==> src/rtl/regfile_arbiter.sv <==
// Two-requester arbiter in front of a 2-read/1-write register file.
// Alternates under contention, supports bounded ownership locks, and flags forced releases.
module regfile_arbiter #(
    parameter int DW       = 16,
    parameter int AW       = 3,
    parameter int LOCK_MAX = 8
) (
    input  logic          clk,
    input  logic          reset,
    input  logic          req0,
    input  logic          req1,
    input  logic          wr0,
    input  logic          wr1,
    input  logic          lock0,
    input  logic          lock1,
    input  logic [AW-1:0] rx0,
    input  logic [AW-1:0] ry0,
    input  logic [AW-1:0] wa0,
    input  logic [AW-1:0] rx1,
    input  logic [AW-1:0] ry1,
    input  logic [AW-1:0] wa1,
    input  logic [DW-1:0] wd0,
    input  logic [DW-1:0] wd1,
    output logic          gnt0,
    output logic          gnt1,
    output logic          rvalid0,
    output logic          rvalid1,
    output logic [DW-1:0] rdx,
    output logic [DW-1:0] rdy,
    output logic          lock_err0,
    output logic          lock_err1,
    output logic          rf_wr_en,
    output logic [AW-1:0] rf_rx,
    output logic [AW-1:0] rf_ry,
    output logic [AW-1:0] rf_w_r,
    output logic [DW-1:0] rf_data_in,
    input  logic [DW-1:0] rf_datax,
    input  logic [DW-1:0] rf_datay
);

    localparam int CW = (LOCK_MAX > 1) ? $clog2(LOCK_MAX) : 1;
    localparam logic [CW-1:0] CNT_LAST = CW'(LOCK_MAX - 1);

    typedef enum logic [1:0] {ARB, LOCK0, LOCK1} state_t;

    state_t        state, state_next;
    logic          last, last_next;
    logic [CW-1:0] cnt, cnt_next;
    logic          err0_next, err1_next;
    logic          lock_sel;

    // The register file registers its reads, so read data passes straight through.
    assign rdx = rf_datax;
    assign rdy = rf_datay;

    always_comb begin
        // NOTE: every combinational output gets a default first so no path leaves one unassigned (no latch).
        gnt0       = 1'b0;
        gnt1       = 1'b0;
        state_next = state;
        cnt_next   = cnt;
        last_next  = last;
        err0_next  = 1'b0;
        err1_next  = 1'b0;

        if (reset) begin
            case (state)
                ARB: begin
                    if (req0 && req1) begin
                        gnt0 = last;
                        gnt1 = !last;
                    end else begin
                        gnt0 = req0;
                        gnt1 = req1;
                    end
                end
                LOCK0:   gnt0 = req0;
                LOCK1:   gnt1 = req1;
                default: ;
            endcase
        end

        lock_sel = gnt1 ? lock1 : lock0;
        if (gnt0 || gnt1) last_next = gnt1;

        case (state)
            ARB: begin
                cnt_next = '0;
                if (gnt0 && lock0)      state_next = LOCK0;
                else if (gnt1 && lock1) state_next = LOCK1;
            end
            LOCK0, LOCK1: begin
                if ((gnt0 || gnt1) && !lock_sel) begin
                    state_next = ARB;
                    cnt_next   = '0;
                end else if (cnt == CNT_LAST) begin
                    // Forced release: a transfer this cycle still completes but cannot re-lock.
                    state_next = ARB;
                    cnt_next   = '0;
                    err0_next  = (state == LOCK0);
                    err1_next  = (state == LOCK1);
                end else begin
                    cnt_next = cnt + 1'b1;
                end
            end
            default: state_next = ARB;
        endcase
    end

    always_comb begin
        rf_wr_en   = 1'b0;
        rf_rx      = '0;
        rf_ry      = '0;
        rf_w_r     = '0;
        rf_data_in = '0;
        if (gnt0) begin
            rf_wr_en   = wr0;
            rf_rx      = rx0;
            rf_ry      = ry0;
            rf_w_r     = wa0;
            rf_data_in = wd0;
        end else if (gnt1) begin
            rf_wr_en   = wr1;
            rf_rx      = rx1;
            rf_ry      = ry1;
            rf_w_r     = wa1;
            rf_data_in = wd1;
        end
    end

    // last resets to 1 so requester 0 wins the first contention.
    always_ff @(posedge clk or negedge reset) begin
        if (!reset) begin
            state     <= ARB;
            last      <= 1'b1;
            cnt       <= '0;
            rvalid0   <= 1'b0;
            rvalid1   <= 1'b0;
            lock_err0 <= 1'b0;
            lock_err1 <= 1'b0;
        end else begin
            // NOTE: sequential state uses non-blocking assignments so every register samples pre-edge values.
            state     <= state_next;
            last      <= last_next;
            cnt       <= cnt_next;
            rvalid0   <= gnt0;
            rvalid1   <= gnt1;
            lock_err0 <= err0_next;
            lock_err1 <= err1_next;
        end
    end

endmodule

==> config.mk <==
export PLATFORM = ihp-sg13g2
export DESIGN_NAME = regfile_arbiter
export DESIGN_NICKNAME = d
export VERILOG_FILES = /design/src/rtl/regfile_arbiter.sv
export SDC_FILE = /design/constraint.sdc
export NUM_CORES = 1
export LEC_CHECK = 0
export CAP_MARGIN = 20
export CORE_AREA = 17 17 80 83
export CTS_BUF_LIST = sg13g2_buf_8
export DETAILED_ROUTE_END_ITERATION = 7
export DIE_AREA = 0 0 97 100
export DONT_BUFFER_PORTS = 1
export GPL_TIMING_DRIVEN = 0
export HOLD_SLACK_MARGIN = 0.1
export SYNTH_ARGS = -nofsm -noshare
export SYNTH_HDL_FRONTEND = slang
export SYNTH_SLANG_ARGS = --single-unit
==> constraint.sdc <==
create_clock -name clk -period 1.03 [get_ports clk]
set_input_delay 0.0515 -clock clk [delete_from_list [all_inputs] [get_ports clk]]
set_output_delay 0.0515 -clock clk [all_outputs]
set_load 0.005 [all_outputs]
==> run metrics, run 1 <==
final core occ 58.9%; Reg2Reg Depth 6; CTS Buf Count 3; Simple-Gate Fraction of Synth Area 13.8%; RSZ-0062 raised after global routing true; slew margin rel. 91.0%; Startpoint Class flip-flop; Yosys reg bits 10; slew at the pin with the worst max-slew slack 0.225 ns; Fmax 992 MHz; skew final 0.000617 ns; critical path depth in cells 6; Initial Util 45.9%; Hold Path Stages 4; H-tree depth 1; post-synthesis xor/xnor area fraction 1.68%; placer's final routability congestion estimate 0.822; Routed Metal2 length 2.97 mm; Fill cells 189; # IOs 154; Synth Warn # 1; TritonCTS Sinks 10; Seq/Total Area, Yosys 28.3%; final setup violation count 0; crit end category flip-flop; vias in the first global route 1,078; Max clock buf depth 2; initial antenna violation count 0; core area 0.00377 sq mm; Crit Path Max Fanout 5; Clock Latency Late Sink 0.12 ns; Antenna Nets Post-Route 0; dpl hpwl 5.48 mm; Period minus WS final 1.01 ns; area delta synth->final 28.3%; vias 992; mapped cell area 0.00173 sq mm; mux share of post-synthesis cell area 1.05%; syn_nets 233; share of layout cells above drive strength 1 17.6%; Metal3 Routed Length 3.18 mm; # nets final 257; Power Dens Cells 553 mW/mm^2; total gr overflow 0; final non-filler cell total 165; first-pass GRT wire length 8.51 mm; Worst VDD drop 1780 uV; Max stage delay on crit path 0.20 ns; DRT Pass-1 Iters 4; # Max-Cap Violations 0; fin crit share 97.9%; kind of cell adding the most delay to the critical path compound AO/OA/AOI/OAI gates; Compound-Gate Fraction of Synth Area 23.4%; pins over their fanout limit 0; GRT Total Usage 8.36%; CP required 1.03 ns; row count 16; WS Path Type reg -> reg; Metal4 Routed Length 90 um; Critical path buffers and inverters 2; final WL 6.24 mm; status finished clean; worst hold slack 0.106 ns; pin count of the biggest net entering global routing 12; antenna cell count 0; Die H 100 um; # port buffers 0; final hold viol count 0; CP cell instances nor2b_2 > a21oi_2 > buf_8 > buf_8 > a221oi_1 > and2_1; cell mode on critical path buf_8; CTS tree built; Distinct cells, synth 25; DRC 0; Hold Crit Class in -> reg; Mapped Avg Cell Area 12.1 sq um; Crit path arrival time 1.01 ns; detailed router's first-iteration violation count 37; slowest CP cell a221oi_1; top_reg_cell synth dfrbpq_1; Die X-Extent 97 um; main combinational cell family by area after synthesis buffers and inverters; vias per cell 6.01; dpl cells 152; tap cell count 0; WL/cell 37.8 um; total die area 0.00970 sq mm; Post-Synthesis Cells 143; Final Max Tran Viols 0; Worst-path clk slew 0.02 ns; Leakage 122 nW; root buf cell buf_8
## worst reg2reg max path, delay by kind of cell, from the launching register on
| kind | cells | stage delay [ns] |
|---|---|---|
| flip-flops | 1 | 0.19 |
| AND/OR/NAND/NOR | 2 | 0.21 |
| AO/OA/AOI/OAI | 2 | 0.30 |
| buffers and inverters | 2 | 0.19 |
## layout by cell type, fill, tap and decap left out, drive strengths merged, types with 3 or more instances in the layout
cell    netlist  layout
buf          40      60
a22oi        26      26
nand3         4       4
nand3b        4       4
inv          31      31
dfrbpq       10      10
a221oi        6       6
and2          5       5
nor2b         3       3
## path summary, 6_finish.rpt
| path | start | to | slack, ns |
|---|---|---|---|
| min | lock1 | state[1] | 0.11 |
| max | state[1] | lock_err0 | 0.02 |
| max reg2reg | state[1] | lock_err0 | 0.02 |
| max in group asynchronous | reset | cnt[2] | 0.25 |
| min reg2reg | last | last | 0.29 |
| min in group asynchronous | reset | rvalid1 | 0.48 |
## registers in the layout, indices dropped and copies added, names as in the netlist
register	cells
lock_err1	1
cnt	3
rvalid0	1
last	1
lock_err0	1
rvalid1	1
state	2
## Yosys cell counts, types with 2 or more instances
library cell / count / area share [%]
dfrbpq_1: 10 / 28
nand3b_1: 4 / 2.9
a221oi_1: 6 / 5.0
nand2b_1: 2 / 1.0
a22oi_1: 26 / 16
and2_1: 5 / 2.6
nand3_1: 4 / 2.1
nor2_1: 2 / 0.84
buf_1: 32 / 13
buf_2: 3 / 1.6
xor2_1: 2 / 1.7
buf_8: 4 / 5.4
nor2b_1: 2 / 1.0
inv_1: 30 / 9.4
## cells by family (layout without fill, tap and decap cells)
logic type                count (synthesis)  after routing
xor gates and xnor gates                  2              2
AOI/OAI and AO/OA                        35             35
buffers and inverters                    71             93
and+or+nand+nor                          24             24
muxes                                     1              1
DFF                                      10             10
## layout make-up
cell class | count | area, sq um | area share (%)
clock buffers | 3 | 70.8 | 3.18
flip-flops and latches | 10 | 494 | 22.2
repair buffers | 21 | 403 | 18.1
inverters | 31 | 183 | 8.24
multi-input cells | 62 | 693 | 31.2
plain buffers | 38 | 379 | 17.1
## report_power, final
group	internal (mW)	total, mW	switching, mW
clock network	0.214	0.307	0.0924
registers	0.561	0.576	0.0143
logic	0.193	0.348	0.155
total	0.968	1.23	0.262
## per-stage QoR
| stage | setup WS (ns) | TNS [ns] | cell area (sq um) | power [mW] |
|---|---|---|---|---|
| after floorplan | 0.0883 | 0 | 1730 | 0.761 |
| after global placement | -0.00344 | -0.00344 | 1730 | 0.808 |
| after detailed placement | -0.376 | -8.94 | 1800 | 0.824 |
| after CTS | -0.0545 | -1.02 | 2190 | 1.23 |
| after global routing | -0.0739 | -1.09 | 2220 | 1.28 |
| final | 0.0217 | 0 | 2220 | 1.23 |
## routing by layer
metal   GRT usage [%]  vias to the layer above  share of wire [%]
Metal1              -                      504                  -
Metal2           19.1                      470                 48
Metal3           14.9                       18                 51
Metal4              0                        0                1.4
Metal5              0                        -                  0
## repair_timing
| item | in CTS | in global routing |
|---|---|---|
| setup buffers | 6 | 4 |
| endpoints found under the hold margin | 12 | 0 |
| setup endpoints to repair | 38 | 34 |
| pin swaps | 14 | 17 |
| hold buffers | 2 | 0 |
| gates resized for setup | 34 | 4 |
Note: power is estimated with default switching activity, not from simulation.
==> inputs of run 2 (changes only) <==
Settings changed: ABC_AREA from default to 1.
==> run metrics, run 2 <==
initial antenna violation count 0; Critical path buffers and inverters 2; syn_nets 260; failing checks fanout limit, setup timing; top_reg_cell synth dfrbpq_1; Switch Pwr 593 uW; WS Path Type reg -> reg; Worst-path clk slew 0.02 ns; Worst VDD drop 15,300 uV; max reg flops 3; CTS tree built; Die H 100 um; Critical R2R Launch state[0]; Final WS setup -0.0350 ns; slowest CP cell dfrbpq_2; kind of cell adding the most delay to the critical path simple AND/OR/NAND/NOR gates; Seq/Total Area, Yosys 28.5%; DP Worst Slack -0.128 ns; Yosys top cell by area dfrbpq_1; critical path depth in cells 8; total gr overflow 0; pins over their fanout limit 1; # port buffers 0; R2R setup slack -0.03 ns; vias per cell 5.33; # nets final 285; Yosys reg bits 10; Initial Util 45.6%; detailed router's first-iteration violation count 74; final non-filler cell total 193; first-pass GRT wire length 8.11 mm; pin count of the biggest net entering global routing 13; final setup violation count 20; vias in the first global route 1,079; Synth top cells by count buf_1, nand2_1, inv_1, o21ai_1, dfrbpq_1; Die X-Extent 97 um; register with the most flip-flops cnt; cell mode on critical path nand2_2; Reg2Reg Depth 8; Max clock buf depth 2; Antenna Nets Post-Route 0; Max stage delay on crit path 0.19 ns; Metal3 Routed Length 2.66 mm; Post-Synthesis Cells 170; Period minus WS final 1.06 ns; Routed Metal2 length 3.33 mm; share of layout cells above drive strength 1 20.2%; fin area 0.00224 sq mm; Seq pwr share 38.6%; antenna cell count 0; Final Max Tran Viols 0; # Max-Cap Violations 0; vias 1,029; Synth top area share 28.5%; core area 0.00377 sq mm; slew margin rel. 88.5%; dpl cells 176; Power Dens Cells 854 mW/mm^2; DRC 0; CTS Buf Count 3; area delta synth->final 30.3%; final core occ 59.4%; Fmax 939 MHz; Hold Crit Class in -> reg; Leakage 114 nW; Metal4 Routed Length 113 um; H-tree depth 1; Startpoint Class flip-flop; GRT Total Usage 7.98%; Distinct cells, synth 19; root buf cell buf_8; final hold viol count 0; crit end category flip-flop; status finished, violations left; slew at the pin with the worst max-slew slack 0.287 ns; Sw Ratio 31.0%; DRT Pass-1 Iters 4; RSZ-0062 raised after global routing true; capture point of the worst path lock_err1; # IOs 154; final WL 6.10 mm; Power, Total 1.91 mW; Crit Path Max Fanout 4; most frequent cells in the layout buf_1, nand2_1, inv_1; total die area 0.00970 sq mm; tap cell count 0; placer's final routability congestion estimate 0.696; WL/cell 31.6 um; biggest regs cnt (3), state (2); Power Internal 1.32 mW; clock share of power 16.1%; Area contributors post-synth dfrbpq_1, buf_1, nand2_1; dpl hpwl 5.38 mm; crit path from state[0]; Crit path arrival time 1.05 ns; Clock Latency Late Sink 0.12 ns; skew final 0.000930 ns; combinational power share 45.2%; dpl cell area 0.00176 sq mm; most common cell after layout, fill and taps aside buf_1; CP required 1.01 ns; CP cell instances inv_4 > nand3_1 > nor2_2 > nand2_2 > nand2_2 > buf_2 > nand2b_1 > nor3_1; Mapped Avg Cell Area 10.1 sq um; mapped cell area 0.00172 sq mm; TritonCTS Sinks 10; fin crit share 103%; Synth Warn # 1; row count 16; worst reg2reg path endpoint lock_err1
run 2: cell types whose count changed after synthesis, moves of 3 or more:
| cell | before | now |
|---|---|---|
| a21oi_1 | 1 | 5 |
| a221oi_1 | 6 | 0 |
| a22oi_1 | 26 | 0 |
| and2_1 | 5 | 1 |
| buf_1 | 32 | 35 |
| buf_8 | 4 | 0 |
| nand2_1 | 1 | 35 |
| nand2_2 | 0 | 5 |
| nand3_1 | 4 | 7 |
| nand3b_1 | 4 | 0 |
| o21ai_1 | 0 | 27 |
run 2: final cells by class:
class,count,area (sq um)
buffer,37,357
sequential,10,494
clock buffer,3,70.8
timing repair buffer,20,327
fill,210,1530
multi-input combinational,90,800
inverter,33,192
run 2: timing repair:
action                                  4_1_cts  5_1_grt
gates resized for setup                      27       17
gates cloned                                  0        0
hold buffers                                  1        1
endpoints found under the setup margin       30       31
hold endpoints to repair                     12       11
setup buffers                                 9        2
pin swaps                                     6        7
run 2: worst min path at each step:
stage / start / depth (start not counted) / endpoint
after floorplan: reset / 0 / cnt[0]
after global placement: reset / 0 / cnt[2]
after detailed placement: reset / 0 / cnt[2]
after CTS: reset / 0 / cnt[2]
after global routing: req1 / 2 / rvalid1
final: req1 / 2 / rvalid1
run 2: logic make-up (layout without fill, tap and decap cells):
logic type,Yosys count,count (layout),synth area share [%]
AOI/OAI and AO/OA,33,33,17.6
DFF,10,10,28.5
buffers and inverters,70,93,27.1
and+or+nand+nor,57,57,26.8
run 2: stage by stage:
stage	TNS, ns	hold WS [ns]
5_1_grt	-2.63	0.0908
3_5_place_dp	-1.65	0.153
3_3_place_gp	-0.0425	0.153
4_1_cts	-0.00879	0.0238
2_1_floorplan	0	0.149
6_report	-0.254	0.0771
run 2: power by group through the flow:
| stage | logic (mW) | clock network [mW] | registers (mW) |
|---|---|---|---|
| CTS | 0.738 | 0.313 | 0.735 |
| global placement | 0.506 | 0 | 0.745 |
| finish | 0.866 | 0.309 | 0.739 |
| global route | 0.956 | 0.329 | 0.751 |
| floorplan | 0.416 | 0 | 0.733 |
| detailed placement | 0.540 | 0 | 0.749 |
run 2: per-layer routing:
| metal | share of wire [%] | track usage, % | up-vias |
|---|---|---|---|
| Metal1 | - | - | 541 |
| Metal2 | 55 | 20.3 | 462 |
| Metal3 | 44 | 12.7 | 26 |
| Metal4 | 1.9 | 0 | 0 |
| Metal5 | 0 | 0 | - |
==> inputs of run 3 (changes only) <==
Settings changed: CORE_AREA 17 17 80 83 to 18 18 81 84, DIE_AREA 0 0 97 100 to 0 0 99 102.
==> run metrics, run 3 (synthesis results as in run 2) <==
status finished, violations left; failing checks setup timing; Period minus WS final 1.12 ns; Worst-path clk slew 0.02 ns; register with the most flip-flops cnt; RSZ-0062 raised after global routing true; Hold Crit Class in -> reg; Final Max Tran Viols 0; initial antenna violation count 0; Crit Path Max Fanout 8; GRT Total Usage 7.94%; Die X-Extent 99 um; vias in the first global route 1,091; final core occ 57.8%; final hold viol count 0; fin crit share 109%; DRT Pass-1 Iters 4; total gr overflow 0; skew final 0.00129 ns; tap cell count 0; Power, Total 1.98 mW; placer's final routability congestion estimate 0.801; Initial Util 42.9%; TritonCTS Sinks 10; crit end category output pin; Crit path arrival time 1.07 ns; slew at the pin with the worst max-slew slack 0.242 ns; core area 0.00401 sq mm; Fmax 892 MHz; Sum Neg Setup Slack -1.59 ns; vias per cell 5.40; Leakage 126 nW; pins over their fanout limit 0; root buf cell buf_8; antenna cell count 0; first-pass GRT wire length 8.45 mm; Worst VDD drop 3470 uV; biggest regs cnt (3), state (2); detailed router's first-iteration violation count 77; Clock Latency Late Sink 0.12 ns; most common cell after layout, fill and taps aside buf_1; WL/cell 31.3 um; vias 1,069; max reg flops 3; final WL 6.20 mm; Final WS setup -0.0909 ns; Max clock buf depth 2; CTS tree built; dpl cells 175; share of layout cells above drive strength 1 18.2%; # nets final 290; # Max-Cap Violations 0; # IOs 154; CP required 0.98 ns; slew margin rel. 90.3%; H-tree depth 1; Antenna Nets Post-Route 0; final setup violation count 29; CTS Buf Count 3; WS Path Type reg -> out; final non-filler cell total 198; Power Dens Cells 852 mW/mm^2; total die area 0.0101 sq mm; dpl hpwl 5.30 mm; Die H 102 um; pin count of the biggest net entering global routing 11; most frequent cells in the layout buf_1, nand2_1, inv_1; DRC 0; row count 17; area delta synth->final 34.7%; DP Worst Slack -0.0757 ns; Startpoint Class flip-flop; # port buffers 0
==> run 3: cell types whose count changed in the layout (fill, tap and decap cells not counted) <==
cell,before,now
buf_8,11,8
buf_16,3,5
nand2_2,9,5
buf_1,40,43
nand2_1,31,35
buf_4,0,3
buf_2,4,3
dlygate4sd2_1,0,1
==> run 3: area by class of cell <==
cell class / count / area, sq um
multi-input cells: 90 / 786
plain buffers: 37 / 370
clock buffers: 3 / 70.8
fillers: 219 / 1690
inverters: 33 / 192
repair buffers: 25 / 405
flip-flops and latches: 10 / 494
==> run 3: report_power, final <==
part | switching (mW) | internal (mW) | total (mW)
sequential | 0.0682 | 0.689 | 0.758
clock | 0.0909 | 0.214 | 0.305
combinational | 0.445 | 0.468 | 0.913
==> run 3: through the flow <==
step                instance area [sq um]  hold slack, ns
floorplan                            1720           0.149
global placement                     1720           0.153
detailed placement                   1760           0.153
CTS                                  2030           0.130
global route                         2320           0.137
finish                               2320           0.133
==> run 3: worst paths after layout <==
path / startpoint / to / slack, ns / cells past startpoint
min in group asynchronous: reset / rvalid1 / 0.46 / 1
min: lock0 / state[1] / 0.13 / 3
max in group asynchronous: reset / last / 0.25 / 2
max reg2reg: state[0] / state[1] / -0.02 / 11
min reg2reg: cnt[1] / cnt[1] / 0.28 / 2
max: state[0] / rf_data_in[11] / -0.09 / 8
==> run 3: repair_timing <==
| item | 4_1_cts | 5_1_grt |
|---|---|---|
| resized for setup | 20 | 23 |
| setup endpoints to repair | 30 | 34 |
| pin swaps | 5 | 9 |
| hold buffers | 3 | 0 |
| hold endpoints to repair | 12 | 0 |
| setup buffers | 5 | 9 |
==> run 3: critical path, stage by stage (launching register included) <==
cell and delay (ns):
dfrbpq_2 0.20, inv_4 0.03, nand3_1 0.11, nor2_2 0.16, inv_4 0.07, buf_16 0.08
buf_16 0.07, buf_16 0.07, o21ai_1 0.15
==> run 3: routing by layer <==
metal	routed length, um	global-route usage (%)	part of all wire (%)	up-vias
Metal5	12	0	0.19	-
Metal4	176	0.0940	2.8	5
Metal3	2780	12.7	45	41
Metal2	3230	19.7	52	469
Metal1	-	-	-	554
